## config.mk

```make
export PLATFORM = ihp-sg13g2
export DESIGN_NAME = regfile_scoreboard
export DESIGN_NICKNAME = d
export VERILOG_FILES = /design/src/rtl/regfile_scoreboard.sv
export SDC_FILE = /design/constraint.sdc
export NUM_CORES = 1
export LEC_CHECK = 0
export BUFFER_PORTS_ARGS = -buffer_cell sg13g2_buf_2
export CAP_MARGIN = 0
export CORE_ASPECT_RATIO = 1.2
export CORE_MARGIN = 20
export CORE_UTILIZATION = 44
export DETAILED_ROUTE_END_ITERATION = 7
export MAX_ROUTING_LAYER = Metal4
export PLACE_DENSITY_LB_ADDON = 0.2
export REMOVE_ABC_BUFFERS = 1
export SYNTH_ARGS = -nofsm -noshare
export SYNTH_HDL_FRONTEND = slang
export SYNTH_SLANG_ARGS = --single-unit
```

## constraint.sdc

```tcl
create_clock -name clk -period 2.03 [get_ports clk]
set_input_delay 0.406 -clock clk [delete_from_list [all_inputs] [get_ports clk]]
set_output_delay 0.406 -clock clk [all_outputs]
set_load 0.02 [all_outputs]
```

## src/rtl/regfile_scoreboard.sv

```systemverilog
// Register file with two registered read ports, one write port and a per-register busy scoreboard.
// Define REGFILE_BYPASS_EN to forward a same-cycle write to the read ports (data and ready).
module regfile_scoreboard #(
    parameter int                 DATA_W  = 16,
    parameter int                 ADDR_W  = 3,
    parameter logic [DATA_W-1:0]  RST_VAL = '0
) (
    input  logic                     clk,
    input  logic                     rst,
    input  logic                     rd_en,
    input  logic [ADDR_W-1:0]        rd_addr_a,
    input  logic [ADDR_W-1:0]        rd_addr_b,
    output logic [DATA_W-1:0]        rd_data_a,
    output logic [DATA_W-1:0]        rd_data_b,
    output logic                     rd_rdy_a,
    output logic                     rd_rdy_b,
    input  logic                     wr_en,
    input  logic [ADDR_W-1:0]        wr_addr,
    input  logic [DATA_W-1:0]        wr_data,
    input  logic                     rsv_en,
    input  logic [ADDR_W-1:0]        rsv_addr,
    output logic [(2**ADDR_W)-1:0]   busy,
    input  logic [ADDR_W-1:0]        dbg_addr,
    output logic [DATA_W-1:0]        dbg_data
);

    localparam int DEPTH = 2**ADDR_W;

    logic [DATA_W-1:0] mem [DEPTH];
    logic [DEPTH-1:0]  busy_q;
    logic [DEPTH-1:0]  busy_nxt;
    logic [DATA_W-1:0] src_data_a, src_data_b;
    logic              src_rdy_a, src_rdy_b;

    // Reservation is applied after the write release so a new producer wins a collision.
    always_comb begin
        busy_nxt = busy_q;
        if (wr_en) begin
            busy_nxt[wr_addr] = 1'b0;
        end
        if (rsv_en) begin
            busy_nxt[rsv_addr] = 1'b1;
        end
    end

    always_comb begin
        src_data_a = mem[rd_addr_a];
        src_data_b = mem[rd_addr_b];
        src_rdy_a  = ~busy_q[rd_addr_a];
        src_rdy_b  = ~busy_q[rd_addr_b];
`ifdef REGFILE_BYPASS_EN
        // A forwarded write still counts as pending if it is re-reserved in the same cycle.
        if (wr_en && (wr_addr == rd_addr_a)) begin
            src_data_a = wr_data;
            src_rdy_a  = ~(rsv_en && (rsv_addr == rd_addr_a));
        end
        if (wr_en && (wr_addr == rd_addr_b)) begin
            src_data_b = wr_data;
            src_rdy_b  = ~(rsv_en && (rsv_addr == rd_addr_b));
        end
`endif
    end

    always_ff @(posedge clk) begin
        if (rst) begin
            for (int unsigned i = 0; i < DEPTH; i++) begin
                mem[i] <= RST_VAL;
            end
            busy_q    <= '0;
            rd_data_a <= '0;
            rd_data_b <= '0;
            rd_rdy_a  <= 1'b0;
            rd_rdy_b  <= 1'b0;
        end else begin
            if (wr_en) begin
                mem[wr_addr] <= wr_data;
            end
            busy_q <= busy_nxt;
            if (rd_en) begin
                rd_data_a <= src_data_a;
                rd_data_b <= src_data_b;
                rd_rdy_a  <= src_rdy_a;
                rd_rdy_b  <= src_rdy_b;
            end
        end
    end

    assign busy     = busy_q;
    assign dbg_data = mem[dbg_addr];

endmodule

```

## ihp-sg13g2_excerpts/config.mk

```make
# From ihp-sg13g2/config.mk (excerpt)
# The design's config.mk overrides what is set with ?=.
export DONT_USE_CELLS += \
sg13g2_lgcp_1 \
sg13g2_sighold \
sg13g2_slgcp_1 \
sg13g2_dfrbp_2
export CORE_MARGIN ?= 17.5
export PLACE_DENSITY ?= 0.65
export MIN_ROUTING_LAYER    ?= Metal2
export MAX_ROUTING_LAYER    ?= Metal5
```

## ihp-sg13g2_excerpts/tech.lef

```lef
# From ihp-sg13g2/lef/sg13g2_tech.lef (excerpt)
LAYER Metal1
  TYPE ROUTING ;
  DIRECTION HORIZONTAL ;
  PITCH 0.42 ;
  WIDTH 0.16 ;
END Metal1
LAYER Metal2
  TYPE ROUTING ;
  DIRECTION VERTICAL ;
  PITCH 0.48 ;
  WIDTH 0.20 ;
END Metal2
LAYER Metal3
  TYPE ROUTING ;
  DIRECTION HORIZONTAL ;
  PITCH 0.42 ;
  WIDTH 0.20 ;
END Metal3
LAYER Metal4
  TYPE ROUTING ;
  DIRECTION VERTICAL ;
  PITCH 0.48 ;
  WIDTH 0.20 ;
END Metal4
LAYER Metal5
  TYPE ROUTING ;
  DIRECTION HORIZONTAL ;
  PITCH 0.42 ;
  WIDTH 0.20 ;
END Metal5
# From ihp-sg13g2/lef/sg13g2_stdcell.lef (excerpt)
SITE CoreSite
  CLASS CORE ;
  SIZE 0.48 BY 3.78 ;
END CoreSite
```

## ihp-sg13g2_excerpts/setRC.tcl

```tcl
# From ihp-sg13g2/setRC.tcl (excerpt)
# kohm/um and pF/um, for estimates until the routed wires are extracted.
set_layer_rc -layer Metal2 -resistance 2.53519E-03 -capacitance 1.69121E-04
set_layer_rc -layer Metal3 -resistance 1.54329E-03 -capacitance 1.82832E-04
set_layer_rc -layer Metal4 -resistance 6.31424E-04 -capacitance 1.66454E-04
set_layer_rc -layer Metal5 -resistance 6.84051E-04 -capacitance 8.57431E-05
set_wire_rc -signal -resistance 2.07259E-03 -capacitance 1.73072E-04
set_wire_rc -clock -resistance 2.48603E-03 -capacitance 1.44812E-04
```

## ihp-sg13g2_excerpts/cells.lib

```liberty
/* Excerpt of the cell library that the flow read, with its values unchanged. It holds, for a
   selection of cell families, the type with the most instances after synthesis (run 1). It also
   covers part of the worst setup path after layout (run 1). Some of that path's arcs have their
   delay table, in full. Of an arc's conditions, only those that set its delay on the path are kept.
   Further tables are examples, with their first few index points only. Everything else is left out.
   */
/* ihp-sg13g2/lib/sg13g2_stdcell_typ_1p20V_25C.lib */
library (sg13g2_stdcell_typ_1p20V_25C) {
  delay_model : table_lookup;
  capacitive_load_unit (1,pf);
  leakage_power_unit : "1pW";
  time_unit : "1ns";
  voltage_unit : "1V";
  nom_temperature : 25;
  nom_voltage : 1.2;
  operating_conditions (sg13g2_stdcell_typ_1p20V_25C) {
    process : 1;
    temperature : 25;
    voltage : 1.2;
  }
  lu_table_template (TIMING_DELAY_7x7ds1) {
    variable_1 : input_net_transition;
    variable_2 : total_output_net_capacitance;
  }
  power_lut_template (passive_POWER_7x1ds1) {
    variable_1 : input_transition_time;
  }
  cell (sg13g2_buf_2) {
    area : 9.072;
    pin (X) {
      direction : "output";
      function : "A";
      timing () {
        related_pin : "A";
        timing_sense : positive_unate;
        timing_type : combinational;
        cell_rise (TIMING_DELAY_7x7ds1) {
          index_1 ("0.0186, 0.0966, 0.174, 0.3294, 0.6408, 1.263, 2.5074");
          index_2 ("0.001, 0.0468, 0.078, 0.1296, 0.216, 0.36, 0.6");
          values ( \
            "0.0560683, 0.126202, 0.169967, 0.241918, 0.362315, 0.562233, 0.895548", \
            "0.0935084, 0.164723, 0.20844, 0.280341, 0.400506, 0.601202, 0.934418", \
            "0.117733, 0.190429, 0.234213, 0.306203, 0.42641, 0.626761, 0.960431", \
            "0.152792, 0.229717, 0.272788, 0.344359, 0.46425, 0.664215, 0.997503", \
            "0.200937, 0.287749, 0.330368, 0.401223, 0.520785, 0.719891, 1.05289", \
            "0.26609, 0.368462, 0.411913, 0.48229, 0.601108, 0.800279, 1.13212", \
            "0.354724, 0.48041, 0.528316, 0.600564, 0.719995, 0.917843, 1.24889" \
          );
        }
      }
    }
    pin (A) {
      direction : "input";
      capacitance : 0.00261926;
    }
  }
  cell (sg13g2_dfrbpq_1) {
    area : 48.9888;
    cell_leakage_power : 510.516;
    pin (Q) {
      direction : "output";
      function : "IQ";
    }
    pin (CLK) {
      direction : "input";
      capacitance : 0.00276968;
      internal_power () {
        rise_power (passive_POWER_7x1ds1) {
          index_1 ("0.0186, 0.0966");
          values ( \
            "0.0110468, 0.0106605" \
          );
        }
      }
    }
    pin (D) {
      direction : "input";
      capacitance : 0.00141962;
    }
    pin (RESET_B) {
      direction : "input";
      capacitance : 0.00508666;
    }
    ff (IQ,IQN) {
      clear : "RESET_B'";
      clocked_on : "CLK";
      next_state : "D";
    }
  }
  cell (sg13g2_inv_1) {
    area : 5.4432;
    cell_leakage_power : 63.0032;
    pin (Y) {
      direction : "output";
      function : "!(A)";
    }
    pin (A) {
      direction : "input";
      capacitance : 0.00286745;
    }
  }
  cell (sg13g2_mux2_1) {
    area : 18.144;
    pin (X) {
      direction : "output";
      function : "(!S*A0)+(S*A1)";
      timing () {
        related_pin : "A1";
        timing_sense : positive_unate;
        timing_type : combinational;
        cell_fall (TIMING_DELAY_7x7ds1) {
          index_1 ("0.0186, 0.0966, 0.174, 0.3294, 0.6408, 1.263, 2.5074");
          index_2 ("0.001, 0.0234, 0.039, 0.0648, 0.108, 0.18, 0.3");
          values ( \
            "0.0969935, 0.171768, 0.209285, 0.267736, 0.364094, 0.52397, 0.790293", \
            "0.128675, 0.204437, 0.242149, 0.300674, 0.397011, 0.557194, 0.823168", \
            "0.152699, 0.230586, 0.268573, 0.327502, 0.423945, 0.58401, 0.850178", \
            "0.188545, 0.271794, 0.310339, 0.370033, 0.467021, 0.627078, 0.893433", \
            "0.239042, 0.332715, 0.372456, 0.432614, 0.529993, 0.690466, 0.957403", \
            "0.306832, 0.41617, 0.459313, 0.521213, 0.618894, 0.779639, 1.04617", \
            "0.400154, 0.532625, 0.581955, 0.649399, 0.748703, 0.910653, 1.17651" \
          );
        }
      }
    }
    pin (A0) {
      direction : "input";
      capacitance : 0.00278055;
    }
    pin (A1) {
      direction : "input";
      capacitance : 0.00288461;
    }
    pin (S) {
      direction : "input";
      capacitance : 0.00505031;
    }
  }
  cell (sg13g2_mux4_1) {
    area : 38.1024;
    pin (X) {
      direction : "output";
      function : "(A0*(!S0*!S1))+(A1*(S0*!S1))+(A2*(!S0*S1))+(A3*(S0*S1))";
      timing () {
        related_pin : "S0";
        timing_sense : negative_unate;
        timing_type : combinational;
        when : "(A2 * !A3 * S1)";
        cell_fall (TIMING_DELAY_7x7ds1) {
          index_1 ("0.0186, 0.0966, 0.174, 0.3294, 0.6408, 1.263, 2.5074");
          index_2 ("0.001, 0.0234, 0.039, 0.0648, 0.108, 0.18, 0.3");
          values ( \
            "0.194835, 0.275779, 0.316005, 0.376246, 0.473544, 0.633285, 0.898353", \
            "0.234428, 0.315231, 0.355565, 0.416041, 0.513167, 0.672991, 0.938279", \
            "0.259685, 0.3404, 0.380296, 0.440952, 0.538142, 0.697789, 0.963171", \
            "0.296848, 0.377372, 0.417106, 0.477745, 0.574825, 0.734406, 0.999884", \
            "0.352369, 0.433161, 0.472763, 0.533236, 0.630368, 0.789764, 1.05485", \
            "0.432988, 0.514317, 0.554269, 0.61458, 0.711835, 0.871289, 1.13639", \
            "0.545097, 0.628162, 0.66899, 0.729649, 0.827378, 0.987331, 1.25271" \
          );
        }
      }
    }
    pin (A0) {
      direction : "input";
      capacitance : 0.0027824;
    }
    pin (A1) {
      direction : "input";
      capacitance : 0.00275974;
    }
    pin (A2) {
      direction : "input";
      capacitance : 0.00278105;
    }
    pin (A3) {
      direction : "input";
      capacitance : 0.00284281;
    }
    pin (S0) {
      direction : "input";
      capacitance : 0.00824878;
    }
    pin (S1) {
      direction : "input";
      capacitance : 0.00501805;
    }
  }
  cell (sg13g2_nand2b_1) {
    area : 9.072;
    cell_leakage_power : 128.618;
    pin (Y) {
      direction : "output";
      function : "!(!A_N*B)";
    }
    pin (A_N) {
      direction : "input";
      capacitance : 0.00224218;
    }
    pin (B) {
      direction : "input";
      capacitance : 0.00302537;
    }
  }
  cell (sg13g2_o21ai_1) {
    area : 9.072;
    cell_leakage_power : 126.64;
    pin (Y) {
      direction : "output";
      function : "!((A1+A2)*B1)";
    }
    pin (A1) {
      direction : "input";
      capacitance : 0.00337155;
    }
    pin (A2) {
      direction : "input";
      capacitance : 0.0033406;
    }
    pin (B1) {
      direction : "input";
      capacitance : 0.00320963;
    }
  }
}
```

# Use of the excerpt's cells after synthesis (run 1)
[synth_cell_usage] cell="o21ai_1" count=172 total_area_um2=1560.4
[synth_cell_usage] cell="dfrbpq_1" count=170 total_area_um2=8328.1
[synth_cell_usage] cell="nand2b_1" count=137 total_area_um2=1242.9
[synth_cell_usage] cell="inv_1" count=130 total_area_um2=707.6
[synth_cell_usage] cell="mux4_1" count=64 total_area_um2=2438.6
[synth_cell_usage] cell="buf_2" count=38 total_area_um2=344.7
[synth_cell_usage] cell="mux2_1" count=22 total_area_um2=399.2
[synth_cell_usage] cell="other types (21)" count=269 total_area_um2=2909.1
[synth_cell_usage] cell="all cells" count=1002 total_area_um2=17930.5

# Slew, load and delay along the final worst setup path (run 1)
# Extracted parasitics: loads include the wires, and delays are computed at the effective capacitance, not at the whole load.
[layout_path_start] kind="in2out" input_arrival_ns=0.4060
[layout_arcs] cell="buf_2" arc="A to X" edge_in_out="rise to rise" wire_delay_in_ns=0.0002 input_slew_ns=0.0004 fanout=7 load_cap_pF=0.0750 arc_delay_ns=0.1554
[layout_arcs] cell="buf_1" arc="A to X" edge_in_out="rise to rise" wire_delay_in_ns=0.0011 input_slew_ns=0.1583 fanout=4 load_cap_pF=0.0491 arc_delay_ns=0.2378
[layout_arcs] cell="mux4_1" arc="S0 to X" edge_in_out="rise to fall" wire_delay_in_ns=0.0008 input_slew_ns=0.2049 fanout=1 load_cap_pF=0.0061 arc_delay_ns=0.2853
[layout_arcs] cell="mux2_1" arc="A1 to X" edge_in_out="fall to fall" wire_delay_in_ns=0.0000 input_slew_ns=0.0487 fanout=1 load_cap_pF=0.0173 arc_delay_ns=0.1637
[layout_arcs] cell="buf_2" arc="A to X" edge_in_out="fall to fall" wire_delay_in_ns=0.0005 input_slew_ns=0.0775 fanout=1 load_cap_pF=0.0236 arc_delay_ns=0.1190
[layout_path_end] arrival_ns=1.3703 required_ns=1.6240 setup_slack_ns=0.2537

==> out/metrics.yaml, run 1 <==
status: "complete, but fails checks"
failed_checks: "max-fanout violations"
portBuffers: 93
gr-usage-all-layers_pct: 13.3
drive_gt1_share_pct: 13.6
place_congestion: 0.621
place_hpwl_um: 31800
slew_violations: 0
reg2reg_to: "rd_data_a[14]"
clock_latency_ns: 0.38
hold_path_class: "in2reg"
die_x_um: 224
finalPower_mw: 8.99
wl_per_cell_um: 31.9
drv_cap: 0
drt_iter0_drc: 550
rows: 57
r2r-start: "mem[7][14]"
path_common_cell: "buf_2"
cts_buffers: 49
layout_commonest_cell: "o21ai_1"
cts_max_level: 5
clk_pin_slew_ns: 0.03
r2r_cells: 4
fin_area_sq_um: 21500
critPathCaptureType: "primary output"
setup_viol: 0
max_slew.worst_pin.slew_ns: 0.436
pwr_density_cell_nw_per_um2: 417
nWellTaps: 0
antenna_found_initial: 0
ant_nets: 0
tns_ns: 0
min_period_ns: 1.78
worstPathArrival_ns: 1.37
yosysSeqAreaShare_pct: 46.4
p_leak_nw: 1240
via_per_inst: 6.21
core-area_sq_um: 39600
place_area_sq_um: 20000
cp.required_ns: 1.62
critPathSlowestCell: "mux4_1"
max_freq_mhz: 563
criticalPathCategory: "in2out"
whs_endpoint: "busy[6]"
fillers: 2219
mostFrequentLayoutCells: "172 x o21ai_1, 170 x dfrbpq_1, 170 x tiehi, 140 x inv_1, 137 x nand2b_1"
area_growth_pct: 20.1
postCtsSetupBuffers: 0
cts-resized-gates: 0
rsz0062_at_grt: "false"
cts_tree: "done"
antennaDiodeCount: 0
cts.path.max_buffers: 3
grt-ovfl-total: 0
synth.distinct_cells: 28
synth_area_sq_um: 17900
drv_fanout: 1
hold_depth: 3
grt_max_degree: 17
max_stage_delay_ns: 0.29
io_pins: 94
grt_pass1_vias: 8303
ys_seq_elements: 170
routed_wl_um: 43000
relSlewSlack_pct: 82.6
drc: 0
nNetsFinal: 1377
avgSynthCellArea_sq_um: 17.9
reg2reg_slack_ns: 1.18
path_cells: "buf_2 > buf_1 > mux4_1 > mux2_1 > buf_2"
num_vias: 8384
ys_warn_count: 1
synthCells: 1002
dr.pass1.iters: 4
path_max_fanout: 7
clockRootBuffer: "buf_8"
cts_sinks: 170
die_area_sq_um: 58600
cts_hold_buf: 0
holdWs_ns: 0.240
finClkSkew_ns: 0.0187
cp-start-kind: "input port"
grt_pass1_wl_um: 63200
die-height_um: 261
hold_violations: 0
start_util_pct: 45.3
ir_worst_vdd_mv: 7.51
period_share_pct: 87.5
hp-start: "rsv_addr[1]"
## cell families after synthesis
kind of cell,synth area share [%]
compound gates,18.7
buf+inv,9.60
simple gates,9.37
flops,46.4
mux,15.8
other cells,0.0405
## how the worst max path moves through the flow
| stage | start | cells after the start | slack (ns) | to |
|---|---|---|---|---|
| after CTS | dbg_addr[2] | 5 | 0.26 | dbg_data[4] |
| final | dbg_addr[2] | 5 | 0.25 | dbg_data[4] |
| after floorplan | rd_addr_b[1] | 3 | 0.79 | rd_data_b[0] |
| after global placement | dbg_addr[2] | 5 | 0.28 | dbg_data[4] |
| after global routing | dbg_addr[2] | 5 | 0.22 | dbg_data[4] |
| after detailed placement | dbg_addr[2] | 5 | 0.27 | dbg_data[4] |
## routing by layer
layer	global-route usage (%)	wire length, um
Metal2	24.2	22200
Metal3	15.1	19000
Metal4	0.164	1830
Metal5	-	0
## where the power goes
| group | switching (mW) | internal (mW) |
|---|---|---|
| sequential | 0.0560 | 4.66 |
| combinational | 0.444 | 0.343 |
| clock | 1.13 | 2.35 |
| total | 1.63 | 7.36 |
## area by class of cell
cell class	count	area, sq um	area share [%]
Multi-Input combinational cell	604	7880	36.6
Timing Repair Buffer	215	1830	8.51
Clock inverter	10	54.4	0.253
Tie cell	170	1230	5.73
Sequential cell	170	8330	38.6
Clock buffer	49	1500	6.98
Inverter	131	715	3.32
## per-stage QoR
step | setup slack (ns) | util, % | cells
floorplan | 0.789 | - | 1075
global placement | 0.281 | 50.5 | 1290
detailed placement | 0.274 | 50.5 | 1290
CTS | 0.256 | 54.4 | 1349
global route | 0.220 | 54.4 | 1349
finish | 0.254 | 54.4 | 1349
## synth_stat cells (all sizes together)
library cell / n / area share [%]
inv: 131 / 4.0
nand2b: 138 / 7.0
buf: 96 / 5.6
and4: 2 / 0.16
and2: 2 / 0.10
mux2: 22 / 2.2
nor3: 10 / 0.75
tiehi: 1 / 0.040
o21ai: 172 / 8.7
nor2b: 4 / 0.22
nand2: 14 / 0.59
a21oi: 40 / 2.3
nor2: 3 / 0.12
or2: 1 / 0.051
dfrbpq: 170 / 46
nor4: 4 / 0.36
mux4: 64 / 14
a22oi: 128 / 7.7
## flip-flops by register name, summed over array words and instances (netlist names)
register   cells
rd_rdy_b       1
rd_data_a     16
rd_data_b     16
rd_rdy_a       1
busy           8
mem          128
## worst max-delay path: cells and delay by family
kind,cells,cell delay (ns)
buffers and inverters,3,0.52
multiplexers,2,0.45
Power figures use the tool's default switching activity.
==> run 2: changes to the inputs <==
CELL_PAD_IN_SITES_DETAIL_PLACEMENT = 0   (was not set)
CELL_PAD_IN_SITES_GLOBAL_PLACEMENT = 1   (was not set)
==> run 2 against run 1 <==
- the flow still finishes with violations (max-fanout violations)
- combinational power up 1%
- setup slack got worse by 0.0067 ns
- sequential power is essentially flat
- sequential share of layout area fell by 0.12 points
- global-route usage up 0.057 points
- fmax down 0.38%
- cell area up 0.30%
- die area stayed put
- clock-buffer cell count unchanged
- clock skew shrank 0.013 ns
- critical endpoint is now dbg_data[13]
==> out/metrics.yaml, run 2 (same netlist as run 1, synthesis figures left out) <==
status: "complete, but fails checks"
failed_checks: "max-fanout violations"
routed_wl_um: 43300  # +0.59%
num_vias: 8374  # -0.12%
final_core_util_pct: 54.6  # +0.16 points
layout_commonest_cell: "o21ai_1"
cts_sinks: 170  # unchanged
regMostFlops: "mem"
relSlewSlack_pct: 81.0  # -1.6 points
gr-usage-all-layers_pct: 13.4  # +0.057 points
dr.pass1.iters: 5  # +1
drt_iter0_drc: 561  # +2.0%
grt-ovfl-total: 0  # unchanged
min_period_ns: 1.78  # +0.00669 ns
rsz0062_at_grt: "false"
antenna_found_initial: 0  # unchanged
pre_cts_ws_ns: 0.252  # -0.0226 ns
nNetsFinal: 1379  # +0.15%
wl_per_cell_um: 32.0  # +0.44%
nWellTaps: 0  # unchanged
stdcell_count: 1351  # +0.15%
clk_pin_slew_ns: 0.03  # about the same
clock_latency_ns: 0.37  # about the same
cts-resized-gates: 0  # unchanged
drive_gt1_share_pct: 14.6  # +0.94 points
critPathCaptureType: "primary output"
clockRootBuffer: "buf_8"
ant_nets: 0  # unchanged
ir_worst_vdd_mv: 10.6  # +42%
criticalPathCategory: "in2out"
dp_cells: 1292  # +0.16%
cts_hold_buf: 0  # unchanged
setup_viol: 0  # unchanged
r2r_cells: 4  # unchanged
cts.path.max_buffers: 3  # unchanged
start_util_pct: 45.3  # unchanged
via_per_inst: 6.20  # -0.27%
fin_area_sq_um: 21600  # +0.30%
reg2reg_to: "rd_data_a[13]"
die_x_um: 224  # unchanged
drv_cap: 0  # unchanged
cts_tree: "done"
metal2_length_um: 23100  # +3.9%
die_area_sq_um: 58600  # unchanged
multiInputGateArea_sq_um: 7880  # unchanged
whs_endpoint: "busy[4]"
grt_pass1_vias: 8366  # +0.76%
hold_depth: 3  # unchanged
slew_violations: 0  # unchanged
finClkSkew_ns: 0.00529  # -0.0134 ns
place_hpwl_um: 32600  # +2.3%
finalPower_mw: 9.00  # about the same
mostFrequentLayoutCells: "172 x o21ai_1, 170 x dfrbpq_1, 170 x tiehi, 140 x inv_1, 137 x nand2b_1"
p_leak_nw: 1240  # -0.52%
rows: 57  # unchanged
reg_top3: "mem x128, rd_data_a x16, rd_data_b x16"
metal3_length_um: 18900  # -0.53%
reg2reg_slack_ns: 1.20  # +0.02 ns
wl_metal4_um: 1310  # -28%
io_pins: 94  # unchanged
cp.required_ns: 1.62  # about the same
grt_max_degree: 17  # unchanged
max_slew.worst_pin.slew_ns: 0.477  # +0.0409 ns
fillers: 2256  # +1.7%
period_share_pct: 87.8  # +0.33 points
hp-start: "rsv_addr[2]"
drv_fanout: 1  # unchanged
setup_slack_ns: 0.247  # -0.00669 ns
hold_violations: 0  # unchanged
cp-start-kind: "input port"
tns_ns: 0  # unchanged
pwr_density_cell_nw_per_um2: 417  # -0.21%
hold_path_class: "in2reg"
grt_pass1_wl_um: 63700  # +0.90%
max_freq_mhz: 561  # -0.38%
regArea_sq_um: 8330  # unchanged
place_area_sq_um: 20100  # +0.33%
area_growth_pct: 20.5
largest_reg_flops: 128  # unchanged
postCtsSetupBuffers: 0  # unchanged
portBuffers: 93  # unchanged
place_congestion: 0.623  # +0.39%
startpoint: "dbg_addr[2]"
antennaDiodeCount: 0  # unchanged
drc: 0  # unchanged
holdWs_ns: 0.252  # +0.0123 ns
r2r-start: "mem[7][13]"
cts_max_level: 5  # unchanged
worstPathArrival_ns: 1.38  # about the same
die-height_um: 261  # unchanged
cts_buffers: 49  # unchanged
core-area_sq_um: 39600  # unchanged
path_max_fanout: 6  # -1
-- run 2: per-layer routing --
layer | share of wire [%] | up-vias | track usage [%]
Metal5 | 0 | - | -
Metal4 | 3.0 | 0 | 0
Metal3 | 44 | 207 | 15.1
Metal2 | 53 | 3902 | 24.5
Metal1 | - | 4265 | -
-- run 2: cell type report --
cell class | instances | area share, %
clock inverters | 10 | 0.252
tie cells | 170 | 5.71
inverters | 131 | 3.31
multi-input cells | 604 | 36.5
flip-flops and latches | 170 | 38.5
repair buffers | 217 | 8.79
clock buffers | 49 | 6.96
-- run 2: worst max-delay path, stage by stage --
cell,delay (ns)
buf_2,0.16
buf_1,0.28
mux4_1,0.30
mux2_1,0.13
buf_2,0.10
-- run 2: how the worst max path moves through the flow --
stage / endpoint / cells past startpoint
2_1_floorplan: rd_data_b[0] / 3
3_3_place_gp: dbg_data[13] / 5
3_5_place_dp: dbg_data[13] / 5
4_1_cts: dbg_data[13] / 5
5_1_grt: dbg_data[13] / 5
6_report: dbg_data[13] / 5
-- run 2: power by group --
group	switching (mW)	internal [mW]	total [mW]
combinational	0.447	0.350	0.797
sequential	0.0552	4.66	4.72
clock	1.13	2.35	3.49
==> run 3: changes to the inputs <==
==> constraint.sdc (replaced) <==
create_clock -name clk -period 2.03 [get_ports clk]
set_input_delay 0.1015 -clock clk [delete_from_list [all_inputs] [get_ports clk]]
set_output_delay 0.1015 -clock clk [all_outputs]
set_load 0.02 [all_outputs]
==> run 3 against run 2 <==
- the flow still finishes with violations (max-fanout violations)
- flip-flop and latch count stayed put
- worst hold slack worse by 0.20 ns
- combinational power is 1% higher
- critical path depth stayed put
- critical path type unchanged
- setup slack better by 0.47 ns
- die area stayed put
==> out/metrics.yaml, run 3 (same netlist as run 1, synthesis figures left out) <==
status: "complete, but fails checks"
failed_checks: "max-fanout violations"
ant_nets: 0  # unchanged
clockRootBuffer: "buf_8"
p_leak_nw: 1230  # -0.81%
antenna_found_initial: 0  # unchanged
cts_max_level: 5  # unchanged
cts_buffers: 49  # unchanged
cts_sinks: 170  # unchanged
start_util_pct: 45.3  # unchanged
area_growth_pct: 21.7
cp-start-kind: "input port"
cts_tree: "done"
drc: 0  # unchanged
mostFrequentLayoutCells: "172 x o21ai_1, 170 x dfrbpq_1, 170 x tiehi, 140 x inv_1, 137 x nand2b_1"
grt-ovfl-total: 0  # unchanged
relSlewSlack_pct: 77.5  # -3.5 points
worstPathArrival_ns: 1.21  # -0.17 ns
routed_wl_um: 43400  # +0.21%
pwr_density_cell_nw_per_um2: 413  # -0.73%
antennaDiodeCount: 0  # unchanged
max_slew.worst_pin.slew_ns: 0.564  # +0.0866 ns
period_share_pct: 64.7  # -23 points
reg2reg_to: "rd_data_b[4]"
ir_worst_vdd_mv: 11.9  # +12%
critPathCaptureType: "primary output"
place_hpwl_um: 32900  # +0.89%
die_x_um: 224  # unchanged
max_freq_mhz: 761  # +36%
internal_power_mw: 7.38  # +0.19%
die-height_um: 261  # unchanged
portBuffers: 93  # unchanged
hold_depth: 3  # unchanged
drive_gt1_share_pct: 12.9  # -1.6 points
hp-start: "rd_addr_b[0]"
tns_ns: 0  # unchanged
finalPower_mw: 9.02  # +0.25%
clk_pin_slew_ns: 0.03  # about the same
clock_latency_ns: 0.38  # about the same
drv_cap: 0  # unchanged
layout_commonest_cell: "o21ai_1"
hold_violations: 0  # unchanged
reg2reg_slack_ns: 1.18  # -0.02 ns
place_congestion: 0.622  # -0.29%
grt_pass1_vias: 8417  # +0.61%
postCtsSetupBuffers: 0  # unchanged
r2r-start: "mem[7][4]"
gr-usage-all-layers_pct: 13.5  # +0.16 points
die_area_sq_um: 58600  # unchanged
via_per_inst: 6.20  # about the same
setup_slack_ns: 0.716  # +0.469 ns
nWellTaps: 0  # unchanged
hold_path_class: "in2reg"
reg_top3: "mem x128, rd_data_a x16, rd_data_b x16"
drt_iter0_drc: 492  # -12%
r2r_cells: 4  # unchanged
pre_cts_ws_ns: 0.670  # +0.418 ns
path_max_fanout: 8  # +2
critPathSlowestCell: "buf_1"
path_delay_family: "buffers and inverters"
cp.required_ns: 1.93  # +0.31 ns
io_pins: 94  # unchanged
p_clk_share_pct: 38.7  # about the same
grt_pass1_wl_um: 64200  # +0.78%
cts.path.max_buffers: 3  # unchanged
num_vias: 8473  # +1.2%
whs_endpoint: "rd_data_b[8]"
grt_max_degree: 17  # unchanged
min_period_ns: 1.31  # -0.469 ns
wl_per_cell_um: 31.7  # -0.97%
holdWs_ns: 0.0492  # -0.203 ns
cts_hold_buf: 22  # +22
regArea_sq_um: 8330  # unchanged
cts-resized-gates: 0  # unchanged
criticalPathCategory: "in2out"
p_seq_share_pct: 52.3  # about the same
slew_violations: 0  # unchanged
comb_power_share_pct: 9.0  # +0.2 points
regMostFlops: "mem"
setup_viol: 0  # unchanged
max_stage_delay_ns: 0.38  # +0.08 ns
dr.pass1.iters: 4  # -1
nNetsFinal: 1395  # +1.2%
path_cells: "buf_2 > buf_1 > mux4_1 > mux2_1 > buf_2"
fillers: 2223  # -1.5%
path_common_cell: "buf_2"
p_switching_mw: 1.64  # +0.49%
largest_reg_flops: 128  # unchanged
drv_fanout: 1  # unchanged
rsz0062_at_grt: "false"
p_sw_share_pct: 18.2  # +0.045 points
core-area_sq_um: 39600  # unchanged
multiInputGateArea_sq_um: 7880  # unchanged
crit_buf_inv: 3  # unchanged
finClkSkew_ns: 0.0158  # +0.0105 ns
rows: 57  # unchanged
-- run 3: changes by cell type in the layout (fill, tap and decap cells not counted), sizes merged --
cell	previous run	this run
buf	266	260
dlygate4sd3	0	22
-- run 3: area by class of cell --
type	count	area share, %
multi-input cells	604	36.1
repair buffers	233	9.68
tie cells	170	5.65
flip-flops and latches	170	38.2
inverters	131	3.28
clock buffers	49	6.89
clock inverters	10	0.249
-- run 3: power by group through the flow --
stage / Combinational, mW / Sequential [mW] / Clock (mW)
6_report: 0.808 / 4.72 / 3.50
3_5_place_dp: 0.778 / 4.76 / 0
4_1_cts: 0.807 / 4.72 / 3.52
2_1_floorplan: 0.391 / 4.77 / 0
3_3_place_gp: 0.773 / 4.76 / 0
5_1_grt: 0.881 / 4.73 / 3.67
-- run 3: layer usage --
metal	global-route usage, %	wire length, um	vias to the layer above
Metal5	-	0	-
Metal4	0.194	1550	0
Metal3	14.8	18400	228
Metal2	25.2	23500	3940
Metal1	-	-	4305
-- run 3: worst max path at each step --
stage	end	slack, ns	start	cells past startpoint
detailed placement	rd_data_b[3]	0.67	rd_addr_b[1]	5
CTS	dbg_data[3]	0.71	dbg_addr[2]	5
finish	dbg_data[3]	0.72	dbg_addr[2]	5
floorplan	rd_data_b[0]	1.09	rd_addr_b[1]	3
global route	dbg_data[3]	0.67	dbg_addr[2]	5
global placement	mem[0][4]	0.70	wr_addr[1]	6
-- run 3: worst register-to-register path, stage delays in order (launching register included) --
cell and delay [ns]:
dfrbpq_1 0.22, nand2b_1 0.10, o21ai_1 0.06, mux4_1 0.26
a21oi_1 0.09
-- run 3: metrics by stage --
step / cell area (sq um) / instances / util [%]
global route: 21800 / 1367 / 55.1
global placement: 19900 / 1286 / 50.3
detailed placement: 19900 / 1286 / 50.3
floorplan: 18200 / 1075 / -
CTS: 21800 / 1367 / 55.1
finish: 21800 / 1367 / 55.1
